`src/rtl/rr_pkg.sv`:
```
// Shared definitions for the round-robin requester agent.
package rr_pkg;

   localparam int N_CH          = 4;
   localparam int CNT_W_DEF     = 3;
   localparam int BURST_LEN_DEF = 4;

   typedef enum logic [1:0] {
      ST_IDLE = 2'b00,
      ST_REQ  = 2'b01,
      ST_XFER = 2'b10,
      ST_REL  = 2'b11
   } ch_state_t;

endpackage

```
`src/rtl/rr_req_chan.sv`:
```
// One requester channel: job queue, request FSM and beat counter.
//
//  state | meaning
//  IDLE  | no pending job, request low
//  REQ   | request raised, waiting for the first grant of a burst
//  XFER  | burst in progress; beats advance only on grant, held across gaps
//  REL   | request dropped for one cycle so the arbiter sees the release
module rr_req_chan
   import rr_pkg::*;
#(
   parameter int CNT_W     = CNT_W_DEF,
   parameter int BURST_LEN = BURST_LEN_DEF
) (
   input  logic clk,
   input  logic rst_n,
   input  logic i_job,
   input  logic i_gnt,
   input  logic i_gnt_multi,
   output logic o_req,
   output logic o_active,
   output logic o_beat,
   output logic o_done,
   output logic o_ovf
);

   localparam logic [CNT_W-1:0] PEND_MAX  = '1;
   localparam logic [3:0]       LAST_BEAT = 4'(BURST_LEN - 1);

   ch_state_t        r_state;
   ch_state_t        w_state_nxt;
   logic [CNT_W-1:0] r_pend;
   logic [3:0]       r_beat;
   logic             r_ovf;
   logic             w_active;
   logic             w_beat;
   logic             w_final;

   // A multi-hot grant is never a beat, even for a channel that is requesting.
   assign w_active = (r_state == ST_REQ) || (r_state == ST_XFER);
   assign w_beat   = i_gnt & ~i_gnt_multi & w_active;
   assign w_final  = w_beat & (r_beat == LAST_BEAT);

   assign o_req    = w_active;
   assign o_active = w_active;
   assign o_beat   = w_beat;
   assign o_done   = w_final;
   assign o_ovf    = r_ovf;

   // State register.
   always_ff @(posedge clk or negedge rst_n) begin
      if (!rst_n) r_state <= ST_IDLE;
      else        r_state <= w_state_nxt;
   end

   // Next-state logic; REL looks at the already-decremented pending count.
   always_comb begin
      w_state_nxt = r_state;
      unique case (r_state)
         ST_IDLE: if (r_pend != '0) w_state_nxt = ST_REQ;
         ST_REQ:  if (w_beat)       w_state_nxt = w_final ? ST_REL : ST_XFER;
         ST_XFER: if (w_final)      w_state_nxt = ST_REL;
         ST_REL:  w_state_nxt = (r_pend != '0) ? ST_REQ : ST_IDLE;
         default: w_state_nxt = ST_IDLE;
      endcase
   end

   // Pending-job counter with saturation and sticky overflow.
   always_ff @(posedge clk or negedge rst_n) begin
      if (!rst_n) begin
         r_pend <= '0;
         r_ovf  <= 1'b0;
      end else if (i_job && !w_final) begin
         if (r_pend == PEND_MAX) r_ovf  <= 1'b1;
         else                    r_pend <= r_pend + 1'b1;
      end else if (!i_job && w_final) begin
         r_pend <= r_pend - 1'b1;
      end
   end

   // Beat counter, held while the grant is elsewhere.
   always_ff @(posedge clk or negedge rst_n) begin
      if (!rst_n)       r_beat <= '0;
      else if (w_final) r_beat <= '0;
      else if (w_beat)  r_beat <= r_beat + 4'd1;
   end

endmodule

```
`src/rtl/rr_req_agent.sv`:
```
// Four-channel requester front end for the round-robin arbiter.
module rr_req_agent
   import rr_pkg::*;
#(
   parameter int CNT_W     = CNT_W_DEF,
   parameter int BURST_LEN = BURST_LEN_DEF
) (
   input  logic            clk,
   input  logic            rst_n,
   input  logic [N_CH-1:0] job_in,
   input  logic [N_CH-1:0] gnt,
   output logic [N_CH-1:0] req,
   output logic            xfer_valid,
   output logic [1:0]      xfer_ch,
   output logic [N_CH-1:0] done,
   output logic [N_CH-1:0] ovf,
   output logic            gnt_err
);

   logic [N_CH-1:0] w_active;
   logic [N_CH-1:0] w_beat;
   logic            w_gnt_multi;
   logic            w_gnt_bad;
   logic            r_gnt_err;

   assign w_gnt_multi = |(gnt & (gnt - 4'd1));
   assign w_gnt_bad   = w_gnt_multi | (|(gnt & ~w_active));
   assign gnt_err     = r_gnt_err;

   for (genvar g = 0; g < N_CH; g++) begin : g_chan
      rr_req_chan #(
         .CNT_W     (CNT_W),
         .BURST_LEN (BURST_LEN)
      ) u_chan (
         .clk         (clk),
         .rst_n       (rst_n),
         .i_job       (job_in[g]),
         .i_gnt       (gnt[g]),
         .i_gnt_multi (w_gnt_multi),
         .o_req       (req[g]),
         .o_active    (w_active[g]),
         .o_beat      (w_beat[g]),
         .o_done      (done[g]),
         .o_ovf       (ovf[g])
      );
   end

   // Sticky record of any illegal grant.
   always_ff @(posedge clk or negedge rst_n) begin
      if (!rst_n)         r_gnt_err <= 1'b0;
      else if (w_gnt_bad) r_gnt_err <= 1'b1;
   end

   // Encode the (at most one) beating channel.
   always_comb begin
      xfer_valid = |w_beat;
      xfer_ch    = 2'd0;
      for (int i = 0; i < N_CH; i++) begin
         if (w_beat[i]) xfer_ch = 2'(i);
      end
   end

endmodule

```
`config.mk`:
```
export PLATFORM = asap7
export DESIGN_NAME = rr_req_agent
export DESIGN_NICKNAME = d
export VERILOG_FILES = /design/src/rtl/rr_pkg.sv /design/src/rtl/rr_req_chan.sv /design/src/rtl/rr_req_agent.sv
export SDC_FILE = /design/constraint.sdc
export NUM_CORES = 1
export LEC_CHECK = 0
export BUFFER_PORTS_ARGS = -buffer_cell BUFx4_ASAP7_75t_R
export CORE_AREA = 1.5 1.5 9.5 9.7
export CORNER = TC
export DETAILED_ROUTE_END_ITERATION = 12
export DIE_AREA = 0 0 11 11.2
export PLACE_DENSITY = 0.87
export SETUP_SLACK_MARGIN = 50.0
export SLEW_MARGIN = 0
export SYNTH_ARGS = -nofsm -noshare
export SYNTH_HDL_FRONTEND = slang
export SYNTH_SLANG_ARGS = --single-unit
```
`constraint.sdc`:
```
# times in ps, capacitances in fF
create_clock -name clk -period 385 [get_ports clk]
set_clock_uncertainty 5 [all_clocks]
set_input_delay 19.25 -clock clk [delete_from_list [all_inputs] [get_ports clk]]
set_output_delay 19.25 -clock clk [all_outputs]
set_load 5 [all_outputs]
```
After elaboration in Yosys (flattened, before gate mapping)
Index checks and enable logic that the tools add are counted.
{"block": "word_totals", "elab_cells": 181, "out_inout_bits": 16, "register_bits": 41}
{"block": "classes", "mux": 47, "reduce_logical": 51, "bitwise": 17, "eq_ne": 36, "n_addsub": 13}
{"cell": "2-to-1 mux 3 bit", "n": 12}
{"cell": "2-to-1 mux 4 bit", "n": 8}
{"cell": "case mux 2 bit (4 select lines)", "n": 4}
{"cell": "2-to-1 mux 2 bit", "n": 14}
{"cell": "inequality test 2 x 1 -> 1 bit, second input constant", "n": 12}
{"cell": "adder 4 x 1 -> 4 bit, second input constant", "n": 4}
{"cell": "== test 2 bit, second input constant", "n": 8}
{"cell": "== test 4 x 2 -> 1 bit, second input constant", "n": 4}
{"cell": "AND reduction 2 bit", "n": 8}
{"cell": "nonzero test 2 bit", "n": 8}
{"cell": "adder 3 x 1 -> 3 bit, second input constant", "n": 4}
{"cell": "AND 1 bit", "n": 12}
{"cell": "== test 3 bit, second input constant", "n": 4}
{"cell": "AND reduction 3 bit", "n": 4}
{"cell": "nonzero test 3 bit", "n": 4}
{"cell": "OR reduction 4 bit", "n": 3}
{"cell": "subtractor 3 x 1 -> 3 bit, second input constant", "n": 4}
{"cell": "2-to-1 mux 1 bit", "n": 9}
{"cell": "AND 4 bit", "n": 2}
{"cell": "== test 2 x 1 -> 1 bit, second input constant", "n": 4}
{"cell": "logical AND 1 bit", "n": 8}
{"cell": "logical NOT 1 bit", "n": 8}
{"cell": "logical NOT 2 bit", "n": 4}
{"cell": "inequality test 2 bit, second input constant", "n": 4}
{"cell": "5 further kinds", "n": 8}

Longest topological paths before layout
Gate-level depths: netlist (run 1).
{"block": "depth", "depth_word": 11, "mapped_depth": 8, "ltp_nobuf": 7}

Modules after synthesis
A second synthesis (run 1) with hierarchy kept.
{"block": "hier_totals", "cells_unflattened": 277, "area_unflattened_um2": 38.098}
{"mod": "rr_req_chan (g_chan[1].u_chan ...)", "seq_area_each_um2": 3.791, "cells_per_inst": 65, "n_inst": 3, "area_each_um2": 9.185}
{"mod": "rr_req_chan (g_chan[0].u_chan)", "seq_area_each_um2": 3.791, "cells_per_inst": 65, "n_inst": 1, "area_each_um2": 8.923}
{"mod": "rr_req_agent", "seq_area_each_um2": 0.379, "cells_per_inst": 17, "n_inst": 1, "area_each_um2": 1.618}

Worst setup path before layout (run 1)
Ideal clock, no wire load.
{"block": "synth_timing", "path_type": "reg-to-reg", "start": "reg g_chan[3].u_chan.r_state[0]", "end": "reg g_chan[3].u_chan.r_beat[3]", "path_slack_ps": 84.2, "path_buffers": 1, "period_less_slack_ps": 300.8, "required_time_ps": 361.1, "stages_incl_launch_ff": 7, "arrival_time_ps": 276.9, "path_cell_list": "DFFASRHQNx1 -> XNOR2x1 -> OR5x1 -> BUFx3 -> OR2x2 -> OR3x1 -> XOR2x2"}
{"block": "synth_via", "elab_chain_len": 5, "elab_cells_between_ends": 7, "cone_classes": "eq/ne: 2; mux: 1; bitwise: 2; reduce/logical: 2"}
{"element": "start, declared", "line": "rr_req_chan.sv:29", "text": "ch_state_t r_state;"}
{"element": "start signal, assigned", "line": "rr_req_chan.sv:52", "text": "else r_state <= w_state_nxt;"}
{"element": "== test 2 x 1 -> 1 bit or == test 2 bit (tied branches)", "line": "rr_req_chan.sv:39", "text": "assign w_active = (r_state == ST_REQ) || (r_state == ST_XFER);"}
{"element": "logical OR 1 bit (*)", "line": "rr_req_chan.sv:39"}
{"element": "AND 1 bit (*)", "line": "rr_req_chan.sv:40", "text": "assign w_beat = i_gnt & ~i_gnt_multi & w_active;"}
{"element": "AND 1 bit", "line": "rr_req_chan.sv:41", "text": "assign w_final = w_beat & (r_beat == LAST_BEAT);"}
{"element": "2-to-1 mux 4 bit or nonzero test 2 bit (tied branches)"}
{"element": "end signal, assigned", "line": "rr_req_chan.sv:84", "text": "else if (w_beat) r_beat <= r_beat + 4'd1;"}
{"element": "end, declared", "line": "rr_req_chan.sv:32", "text": "logic [3:0] r_beat;"}
Mark *: on every way between the ends. The rest lies on a longest branch, timed or not.
A chain may end at the register's enable or synchronous reset.

Worst setup path in the final report (run 1)
{"block": "layout_timing", "start": "reg g_chan[1].u_chan.r_state[0]", "end": "out done[1]"}
{"block": "layout_via", "elab_chain_len": 4, "elab_cells_between_ends": 5, "cone_classes": "eq/ne: 2; bitwise: 2; reduce/logical: 1"}
{"element": "start, declared", "line": "rr_req_chan.sv:29"}
{"element": "start signal, assigned", "line": "rr_req_chan.sv:52"}
{"element": "== test 2 x 1 -> 1 bit or == test 2 bit (tied branches)", "line": "rr_req_chan.sv:39"}
{"element": "logical OR 1 bit (*)", "line": "rr_req_chan.sv:39"}
{"element": "AND 1 bit (*)", "line": "rr_req_chan.sv:40"}
{"element": "AND 1 bit (*)", "line": "rr_req_chan.sv:41"}
{"element": "end, declared", "line": "rr_req_agent.sv:15", "text": "output logic [N_CH-1:0] done,"}
Marked as above.

==> reports/metrics.cfg, run 1 <==
[synthesis]
yosys_warnings = 1
yosys.area_share.simple_pct = 24.7
synth_seq_cells = 41
yosys-top-cells-count = 41 x DFFASRHQNx1, 39 x INVx1, 29 x AO21x1
synth_fa_ha_area_share_pct = 0
synth_top_area_cell = DFFASRHQNx1
syn_area_sq_um = 36.9
synth_xor_area_share_pct = 6.60
postSynthCellCount = 272
synthTopCellsByArea = DFFASRHQNx1 42%, AO21x1 6.9%, INVx1 4.6%
synth_comb_area_leader = simple AND/OR/NAND/NOR gates
synth_top_area_share_pct = 42.2
synth_compound_area_share_pct = 17.8
async_flop_share_pct = 100
syn_avg_cell_area_sq_um = 0.136
ys.flop_type = DFFASRHQNx1
ys_types = 32
synth.most_common_cell = DFFASRHQNx1
seq_area_frac_synth_pct = 42.2

[sta]
fin_ws_ps = 57.0
relSlewSlack_pct = 43.6
final-hold-violation-count = 0
tightest_slew_ps = 181
setup_violations = 0
fin_crit_ps = 328
rsz0062_at_grt = yes
period_share_pct = 85.2
fmax_ghz = 3.05
slew_violations = 0
setup_tns_ps = 0

[grt]
grt_max_degree = 42
grt.overflow.total = 0
grt_busiest_layer = M2
grt_first_pass_wirelength_microns = 1030
grtUsagem3_pct = 13.4
track_usage_pct = 6.27
use_m2_pct = 13.6
grt_pass1_vias = 2373
grt_use_m4_pct = 1.84

[detailed_routing]
drtAntennaViolNets = 0
first_pass_iters = 2
via_count = 2581
drc = 0
wl_m2_microns = 232
viasPerCell = 6.48
dr_wl_m4_microns = 45
drtIter0Drc = 73
drt-total-wl_microns = 627
post_drt_wl_per_cell_microns = 1.58
m3WireLength_microns = 337

[pwr]
leakage_nw = 33.2
peakVddDrop_v = 0.00248
powerDensity_nw_per_um2 = 9700

[cts]
cts_buffer_depth = 2
numCtsBuffers = 5
root_buffer = BUFx2
path_clk_slew_ps = 36
clock_latency_ps = 54
cts_max_level = 2
cts_tree = built
cts.sinks = 41

[die]
die_width_microns = 11
die_h_microns = 11.2
dieArea_sq_um = 123
coreArea_sq_um = 62.2
start_util_pct = 59.3
io_pins = 26
fp-row-count = 29

[finish]
antenna_cells = 0
syn2layout_area_growth_pct = 17.6
layout.nets = 350
layout-drive-gt1-share_pct = 27.9

[setup_path]
arrival_ps = 304
crit_type = reg -> out
cp_max_fo = 9
reg2reg_slack_ps = 83
start_kind = register
required_ps = 361
crit_path_end_kind = output pin

[place]
routabilityCongestion = 0.541
dp_slack_ps = 69.5
port_buffers = 25
hpwl_microns = 468

[flow_run]
cap_viol_max_count = 0

[hold_path]
hold_class = in -> reg

[outcome]
status = complete, no violations

## metrics by stage
step                      hold slack (ps)  power [W]  instance area, sq um  util (%)  cells
after floorplan                     -6.91   0.000329                  38.6         -    312
after CTS                            4.08   0.000413                  42.7      68.7    391
after detailed placement             37.8   0.000352                  41.7      67.0    379
after global routing                 3.53   0.000435                  43.4      69.8    398
final                                5.53   0.000421                  43.4      69.8    398
after global placement               37.2   0.000348                  41.7      67.0    379
## cells by family after synthesis
kind of cell | count (synthesis)
simple gates | 95
compound gates | 61
buf+inv | 59
flops | 41
xor+xnor | 15
other cells | 1
## state kept, by name, summed over array words and instances (netlist names)
name and cells:
g_chan.u_chan.r_pend 12, g_chan.u_chan.r_beat 16, g_chan.u_chan.o_ovf 4, gnt_err 1, g_chan.u_chan.r_state 8
## path summary, 6_finish.rpt
path                       depth (start not counted)                         end                   startpoint
setup / recovery                                   6                     done[1]  g_chan[1].u_chan.r_state[0]
hold / removal                                     4      g_chan[3].u_chan.o_ovf                    job_in[3]
setup reg to reg                                   5  g_chan[3].u_chan.r_beat[3]  g_chan[3].u_chan.r_state[0]
hold reg to reg                                    1      g_chan[3].u_chan.o_ovf       g_chan[3].u_chan.o_ovf
max in group asynchronous                          3  g_chan[2].u_chan.r_pend[0]                        rst_n
min in group asynchronous                          3  g_chan[1].u_chan.r_pend[2]                        rst_n
## cells in the final DEF (no fill, tap or decap), types with 10 or more instances in the layout
| cell type | count |
|---|---|
| AND3x1 | 13 |
| AO21x1 | 29 |
| BUFx4 | 25 |
| DFFASRHQNx1 | 41 |
| INVx1 | 39 |
| NAND2x1 | 15 |
| NOR2x1 | 14 |
| OR2x2 | 10 |
| OR3x1 | 12 |
| TIEHIx1 | 41 |
## critical path: stages, from the launching register on
cell and delay (ps):
DFFASRHQNx1 81, XNOR2x1 36, INVx3 11, AND4x2 53, NAND2x2 22, INVx3 15
BUFx4 31
## routing by layer
metal,vias to the layer above,part of all wire (%)
M5,0,2.1
M6,0,0
M7,-,0
M4,19,7.2
M2,1431,37
M1,1000,-
M3,131,54
## area by class of cell
| class | instances | area [sq um] |
|---|---|---|
| timing repair buffer | 37 | 3.56 |
| multi-input combinational | 171 | 18.2 |
| tap | 58 | 1.69 |
| clock buffer | 7 | 0.612 |
| fill | 326 | 18.8 |
| sequential | 41 | 15.5 |
| inverter | 43 | 1.97 |
| tie | 41 | 1.79 |
## repair_timing
action,in CTS,in global routing
pin swaps,0,1
resized for setup,1,2
setup endpoints to repair,4,5
hold endpoints to repair,42,0
hold buffers,3,0
setup buffers,2,7
## where the power goes
group | internal, W | switching, W
sequential | 0.000164 | 0.0000388
clock | 0.0000245 | 0.0000383
combinational | 0.0000807 | 0.0000739
total | 0.000270 | 0.000151
No activity file was read; power rests on OpenSTA's default activity.
==> inputs of run 2 (changes only) <==
--- a/config.mk
+++ b/config.mk
@@ -6,10 +6,10 @@
 export NUM_CORES = 1
 export LEC_CHECK = 0
 export BUFFER_PORTS_ARGS = -buffer_cell BUFx4_ASAP7_75t_R
-export CORE_AREA = 1.5 1.5 9.5 9.7
+export CORE_AREA = 1 1 9 9.2
 export CORNER = TC
 export DETAILED_ROUTE_END_ITERATION = 12
-export DIE_AREA = 0 0 11 11.2
+export DIE_AREA = 0 0 10 10.2
 export PLACE_DENSITY = 0.87
 export SETUP_SLACK_MARGIN = 50.0
 export SLEW_MARGIN = 0
==> run 2 against run 1 <==
Compared with the run above: setup slack improved by 4.1 ps; final cell count rose by 1.3%; first-iteration DRC count shrank 11%; die area decreased by 17%; clock-buffer cell count up 1; design area grew 1.3%; routed wire length decreased by 6.1%; largest cell class unchanged; maximum frequency rose by 1.3%; critical path type unchanged; utilization fell by 1.5 points.
==> reports/metrics.cfg, run 2 (synthesis gave the netlist of run 1 again) <==
[outcome]
status = complete, no violations  ; unchanged

[cts]
path_clk_slew_ps = 38  ; was 36 ps
cts_buffer_depth = 2  ; unchanged
cts.sinks = 41  ; unchanged
cts_max_level = 2  ; unchanged
cts_tree = built  ; unchanged
clock_latency_ps = 53  ; was 54 ps
root_buffer = BUFx2  ; unchanged
numCtsBuffers = 5  ; unchanged

[die]
coreArea_sq_um = 64.3  ; was 62.2 sq um
dieArea_sq_um = 102  ; was 123 sq um
start_util_pct = 57.3  ; was 59.3%
io_pins = 26  ; unchanged
fp-row-count = 30  ; was 29
die_h_microns = 10.2  ; was 11.2 microns
die_width_microns = 10  ; was 11 microns

[finish]
final_cell_mix = 41 x DFFASRHQNx1, 41 x TIEHIx1, 39 x INVx1  ; unchanged
layout-drive-gt1-share_pct = 28.9  ; was 27.9%
syn2layout_area_growth_pct = 19.1  ; was 17.6%
fill_cells = 334  ; was 326
largest_reg_flops = 16  ; unchanged
antenna_cells = 0  ; unchanged
reg_top3 = g_chan.u_chan.r_beat x16, g_chan.u_chan.r_pend x12, g_chan.u_chan.r_state x8  ; unchanged
layout.nets = 352  ; was 350
top_register = g_chan.u_chan.r_beat  ; unchanged

[setup_path]
crit_path_end_kind = output pin  ; unchanged
slowest_stage = DFFASRHQNx1  ; unchanged
crit_path_max_incr_delay_ps = 76  ; was 81 ps
worstPathCellList = XNOR2x2 -> INVx2 -> AND5x2 -> NAND2x1 -> INVx1 -> BUFx4  ; was XNOR2x1 -> INVx3 -> AND4x2 -> NAND2x2 -> INVx3 -> BUFx4
arrival_ps = 300  ; was 304 ps
cp_max_fo = 7  ; was 9
crit_type = reg -> out  ; unchanged
required_ps = 361  ; about the same
rr_worst_depth = 5  ; unchanged
reg2reg_slack_ps = 90  ; was 83 ps
start_kind = register  ; unchanged

[detailed_routing]
viasPerCell = 6.42  ; was 6.48
drc = 0  ; unchanged
via_count = 2587  ; was 2581
drtAntennaViolNets = 0  ; unchanged
drtIter0Drc = 65  ; was 73
first_pass_iters = 3  ; was 2
post_drt_wl_per_cell_microns = 1.46  ; was 1.58 microns
drt-total-wl_microns = 589  ; was 627 microns

[grt]
grt_pass1_vias = 2361  ; was 2373
track_usage_pct = 7.43  ; was 6.27%
grt.overflow.total = 0  ; unchanged
grt_first_pass_wirelength_microns = 983  ; was 1030 microns
grt_max_degree = 42  ; unchanged

[pwr]
leakage_nw = 34.1  ; was 33.2 nW
peakVddDrop_v = 0.00269  ; was 0.00248 V
powerDensity_nw_per_um2 = 9980  ; was 9700 nW/um^2

[sta]
setup_tns_ps = 0  ; unchanged
relSlewSlack_pct = 43.1  ; was 43.6%
slew_violations = 0  ; unchanged
final-hold-violation-count = 0  ; unchanged
tightest_slew_ps = 182  ; was 181 ps
setup_violations = 0  ; unchanged
rsz0062_at_grt = yes  ; unchanged
hold_slack_ps = 5.13  ; was 5.53 ps
fin_crit_ps = 324  ; was 328 ps
fmax_ghz = 3.09  ; was 3.05 GHz
period_share_pct = 84.1  ; was 85.2%

[hold_path]
whs_path_depth = 4  ; unchanged
hold_class = in -> reg  ; unchanged

[place]
hpwl_microns = 452  ; was 468 microns
routabilityCongestion = 0.564  ; was 0.541
port_buffers = 25  ; unchanged

[flow_run]
cap_viol_max_count = 0  ; unchanged

[run 2: cell count changes in the layout (fill, tap and decap cells not counted)]
cell    previous run  this run
BUFx8              1         2
BUFx2              9         8
OR5x2              0         1
BUFx3              9        11
OR5x1              5         4
BUFx10             0         1
[run 2: worst paths after layout]
| path | endpoint | startpoint |
|---|---|---|
| worst max-delay path | done[0] | g_chan[0].u_chan.r_state[0] |
| min in group asynchronous | g_chan[0].u_chan.r_pend[0] | rst_n |
| max in group asynchronous | g_chan[2].u_chan.r_beat[0] | rst_n |
| worst max register to register | g_chan[3].u_chan.r_beat[3] | g_chan[3].u_chan.r_state[1] |
| worst min register to register | g_chan[3].u_chan.o_ovf | g_chan[3].u_chan.o_ovf |
| worst min-delay path | g_chan[3].u_chan.o_ovf | job_in[3] |
[run 2: area by class of cell]
| class | instances | area, sq um | area share (%) |
|---|---|---|---|
| sequential | 41 | 15.5 | 35.4 |
| inverter | 43 | 1.97 | 4.48 |
| multi-input combinational | 171 | 18.2 | 41.5 |
| tap | 60 | 1.75 | 3.98 |
| timing repair buffer | 39 | 3.73 | 8.50 |
| tie | 41 | 1.79 | 4.08 |
| clock buffer | 8 | 0.919 | 2.09 |
[run 2: timing repair]
action	in CTS	in global routing
hold endpoints to repair	42	0
hold buffers	3	0
pin swaps	0	4
setup endpoints to repair	4	5
setup buffers	3	8
gates resized for setup	1	3
[run 2: through the flow]
| stage | power [W] | worst slack, ps | util (%) | instances | cell area [sq um] |
|---|---|---|---|---|---|
| finish | 0.000438 | 61.1 | 68.3 | 403 | 43.9 |
| global route | 0.000452 | 48.7 | 68.3 | 403 | 43.9 |
| CTS | 0.000431 | 50.9 | 67.1 | 395 | 43.1 |
| detailed placement | 0.000352 | 69.2 | 64.9 | 381 | 41.7 |
| global placement | 0.000348 | 74.2 | 64.9 | 381 | 41.7 |
| floorplan | 0.000329 | 84.2 | - | 312 | 38.6 |
[run 2: metal layers]
layer	wire length [microns]	vias to the layer above	global-route usage, %
M1	-	1005	-
M2	215	1432	16.7
M3	311	131	15.3
M4	49	19	2.08
M5	13	0	2.06
M6	0	0	0
M7	0	-	0
[run 2: critical path: cells and delay by family (launching register included)]
kind | cells | cell delay, ps
buffers and inverters | 3 | 54
xor gates and xnor gates | 1 | 46
and+or+nand+nor | 2 | 69
DFF | 1 | 76
[run 2: power by group]
part | internal (W) | switching (W)
Sequential | 0.000164 | 0.0000386
Clock | 0.0000414 | 0.0000397
Combinational | 0.0000800 | 0.0000745
==> inputs of run 3 (changes only) <==
==> constraint.sdc (replaced) <==
# times in ps, capacitances in fF
create_clock -name clk -period 310 [get_ports clk]
set_clock_uncertainty 5 [all_clocks]
set_input_delay 15.5 -clock clk [delete_from_list [all_inputs] [get_ports clk]]
set_output_delay 15.5 -clock clk [all_outputs]
set_load 5 [all_outputs]
==> run 3 against run 2 <==
Compared with the run above: combinational power grew 45%; worst hold slack lost 4.0 ps; global-route usage grew 1.1 points; clock power shrank 2%; sequential power grew 23%; register-to-register slack lost 74 ps; non-clock buffer count grew 32; routed wire length grew 19%; first-iteration DRC count grew 25%; final cell count grew 7.7%; critical path type unchanged; highest routed layer unchanged.
==> reports/metrics.cfg, run 3 (synthesis gave the netlist of run 1 again) <==
[setup_path]
rr_worst_depth = 7  ; was 5
arrival_ps = 282  ; was 300 ps
crit_path_max_incr_delay_ps = 73  ; was 76 ps
crit_type = reg -> out  ; unchanged
worstPathCellList = XNOR2x1 -> OR5x1 -> BUFx3 -> AND4x1 -> INVx1 -> BUFx6f  ; was XNOR2x2 -> INVx2 -> AND5x2 -> NAND2x1 -> INVx1 -> BUFx4
slowest_stage = DFFASRHQNx1  ; unchanged
start_kind = register  ; unchanged
cp_max_fo = 3  ; was 7
r2r-start = g_chan[2].u_chan.r_state[1]  ; was g_chan[3].u_chan.r_state[1]
required_ps = 290  ; was 361 ps
regToRegEndpoint = g_chan[2].u_chan.r_pend[1]  ; was g_chan[3].u_chan.r_beat[3]
reg2reg_slack_ps = 15  ; was 90 ps
crit_path_end_kind = output pin  ; unchanged

[sta]
tightest_slew_ps = 188  ; was 182 ps
period_share_pct = 97.6
rsz0062_at_grt = yes  ; unchanged
fmax_ghz = 3.31
setup_violations = 0  ; unchanged
relSlewSlack_pct = 41.2  ; was 43.1%
final-hold-violation-count = 0  ; unchanged
fin_crit_ps = 303
fin_ws_ps = 7.47  ; was 61.1 ps
slew_violations = 0  ; unchanged

[finish]
final_cell_mix = 41 x DFFASRHQNx1, 41 x TIEHIx1, 36 x INVx1  ; was 41 x DFFASRHQNx1, 41 x TIEHIx1, 39 x INVx1
stdcell_area_sq_um = 48.1  ; was 43.9 sq um
utilization_pct = 74.9  ; was 68.3%
layout.nets = 384  ; was 352
fill_cells = 284  ; was 334
multi_input_area_sq_um = 19.0  ; was 18.2 sq um
largest_reg_flops = 16  ; unchanged
antenna_cells = 0  ; unchanged
top_register = g_chan.u_chan.r_beat  ; unchanged
layout-drive-gt1-share_pct = 37.7  ; was 28.9%
reg_top3 = g_chan.u_chan.r_beat x16, g_chan.u_chan.r_pend x12, g_chan.u_chan.r_state x8  ; unchanged
regArea_sq_um = 15.5  ; unchanged
syn2layout_area_growth_pct = 30.5  ; was 19.1%

[die]
dieArea_sq_um = 102  ; unchanged
start_util_pct = 57.3  ; unchanged
die_width_microns = 10  ; unchanged
die_h_microns = 10.2  ; unchanged
io_pins = 26  ; unchanged
coreArea_sq_um = 64.3  ; unchanged
fp-row-count = 30  ; unchanged

[detailed_routing]
via_count = 2796  ; was 2587
wl_m2_microns = 233  ; was 215 microns
drc = 0  ; unchanged
first_pass_iters = 4  ; was 3
drtIter0Drc = 81  ; was 65
drtAntennaViolNets = 0  ; unchanged
drt-total-wl_microns = 698  ; was 589 microns
m3WireLength_microns = 377  ; was 311 microns
viasPerCell = 6.44  ; was 6.42
post_drt_wl_per_cell_microns = 1.61  ; was 1.46 microns
dr_wl_m4_microns = 64  ; was 49 microns

[cts]
cts_buffer_depth = 2  ; unchanged
clock_latency_ps = 54  ; was 53 ps
numCtsBuffers = 5  ; unchanged
root_buffer = BUFx2  ; unchanged
cts_max_level = 2  ; unchanged
path_clk_slew_ps = 36  ; was 38 ps
cts_tree = built  ; unchanged
cts.sinks = 41  ; unchanged

[pwr]
peakVddDrop_v = 0.00346  ; was 0.00269 V
p_int_w = 0.000352  ; was 0.000286 W
leakage_nw = 43.2  ; was 34.1 nW
pwr-share-seq_pct = 45.3  ; was 46.3%
switching_share_pct = 36.2  ; was 34.9%
clkPwrFrac_pct = 14.4  ; was 18.5%
p_switching_w = 0.000200  ; was 0.000153 W
pwr-share-comb_pct = 40.4  ; was 35.2%
powerDensity_nw_per_um2 = 11500  ; was 9980 nW/um^2

[grt]
grt_pass1_vias = 2592  ; was 2361
track_usage_pct = 8.54  ; was 7.43%
grt_first_pass_wirelength_microns = 1130  ; was 983 microns
grt.overflow.total = 0  ; unchanged
grt_max_degree = 42  ; unchanged

[hold_path]
hp-start = job_in[3]  ; unchanged
hold_path_end = g_chan[3].u_chan.o_ovf  ; unchanged
hold_class = in -> reg  ; unchanged
whs_path_depth = 4  ; unchanged

[place]
dp_slack_ps = 25.7  ; was 69.2 ps
port_buffers = 25  ; unchanged
routabilityCongestion = 0.545  ; was 0.564
post_dp_cell_area_sq_um = 42.7  ; was 41.7 sq um
hpwl_microns = 458  ; was 452 microns

[flow_run]
cap_viol_max_count = 0  ; unchanged

[outcome]
status = complete, no violations  ; unchanged

==> run 3: cell types whose count changed in the layout (fill, tap and decap cells not counted), sizes merged <==
cell / change
BUF: +31
==> run 3: how the worst max path moves through the flow <==
stage	startpoint	end	slack (ps)	depth (start not counted)
2_1_floorplan	g_chan[3].u_chan.r_state[0]	g_chan[3].u_chan.r_beat[3]	20	6
3_3_place_gp	g_chan[2].u_chan.r_state[1]	g_chan[2].u_chan.r_pend[1]	32	5
3_5_place_dp	g_chan[2].u_chan.r_state[1]	g_chan[2].u_chan.r_pend[1]	26	5
4_1_cts	g_chan[0].u_chan.r_state[0]	xfer_valid	10	5
5_1_grt	g_chan[0].u_chan.r_state[1]	xfer_valid	-1	5
6_report	g_chan[3].u_chan.r_state[0]	xfer_valid	7	6
==> run 3: per-stage QoR <==
stage | cells | TNS (ps) | hold WS (ps) | power, W
6_report | 434 | 0 | 1.08 | 0.000552
5_1_grt | 434 | -1.16 | 0.205 | 0.000568
4_1_cts | 428 | 0 | 1.10 | 0.000542
3_5_place_dp | 387 | 0 | 33.9 | 0.000445
3_3_place_gp | 387 | 0 | 34.1 | 0.000440
2_1_floorplan | 312 | 0 | -10.7 | 0.000411
==> run 3: layout make-up <==
class | instances | area share, %
well taps | 60 | 3.64
repair buffers | 71 | 15.5
tie cells | 41 | 3.73
inverters | 43 | 4.21
flip-flops and latches | 41 | 32.3
multi-input cells | 171 | 39.4
clock buffers | 7 | 1.27
==> run 3: layer usage <==
layer | up-vias | part of all wire (%) | GRT usage [%]
M1 | 1067 | - | -
M2 | 1523 | 33 | 18.3
M3 | 179 | 54 | 18.8
M4 | 27 | 9.2 | 1.76
M5 | 0 | 3.3 | 2.40
M6 | 0 | 0 | 0
M7 | - | 0 | 0
==> run 3: power groups by stage <==
stage,Combinational [W],Clock (W),Sequential [W]
after floorplan,0.000161,0,0.000250
after global placement,0.000184,0,0.000256
after detailed placement,0.000187,0,0.000257
after CTS,0.000215,0.0000790,0.000248
after global routing,0.000231,0.0000838,0.000253
final,0.000223,0.0000792,0.000250
==> run 3: worst max-delay path: cells and delay by family, from the launching register on <==
| kind | cells | cell delay, ps |
|---|---|---|
| XOR/XNOR | 1 | 31 |
| flip-flops | 1 | 73 |
| AND/OR/NAND/NOR | 2 | 66 |
| buffers and inverters | 3 | 57 |
==> run 3: timing repair <==
item,in CTS,in global routing
gates resized for setup,26,14
pin swaps,17,12
endpoints found under the hold margin,42,0
hold buffers,3,0
setup endpoints to repair,25,33
setup buffers,31,6
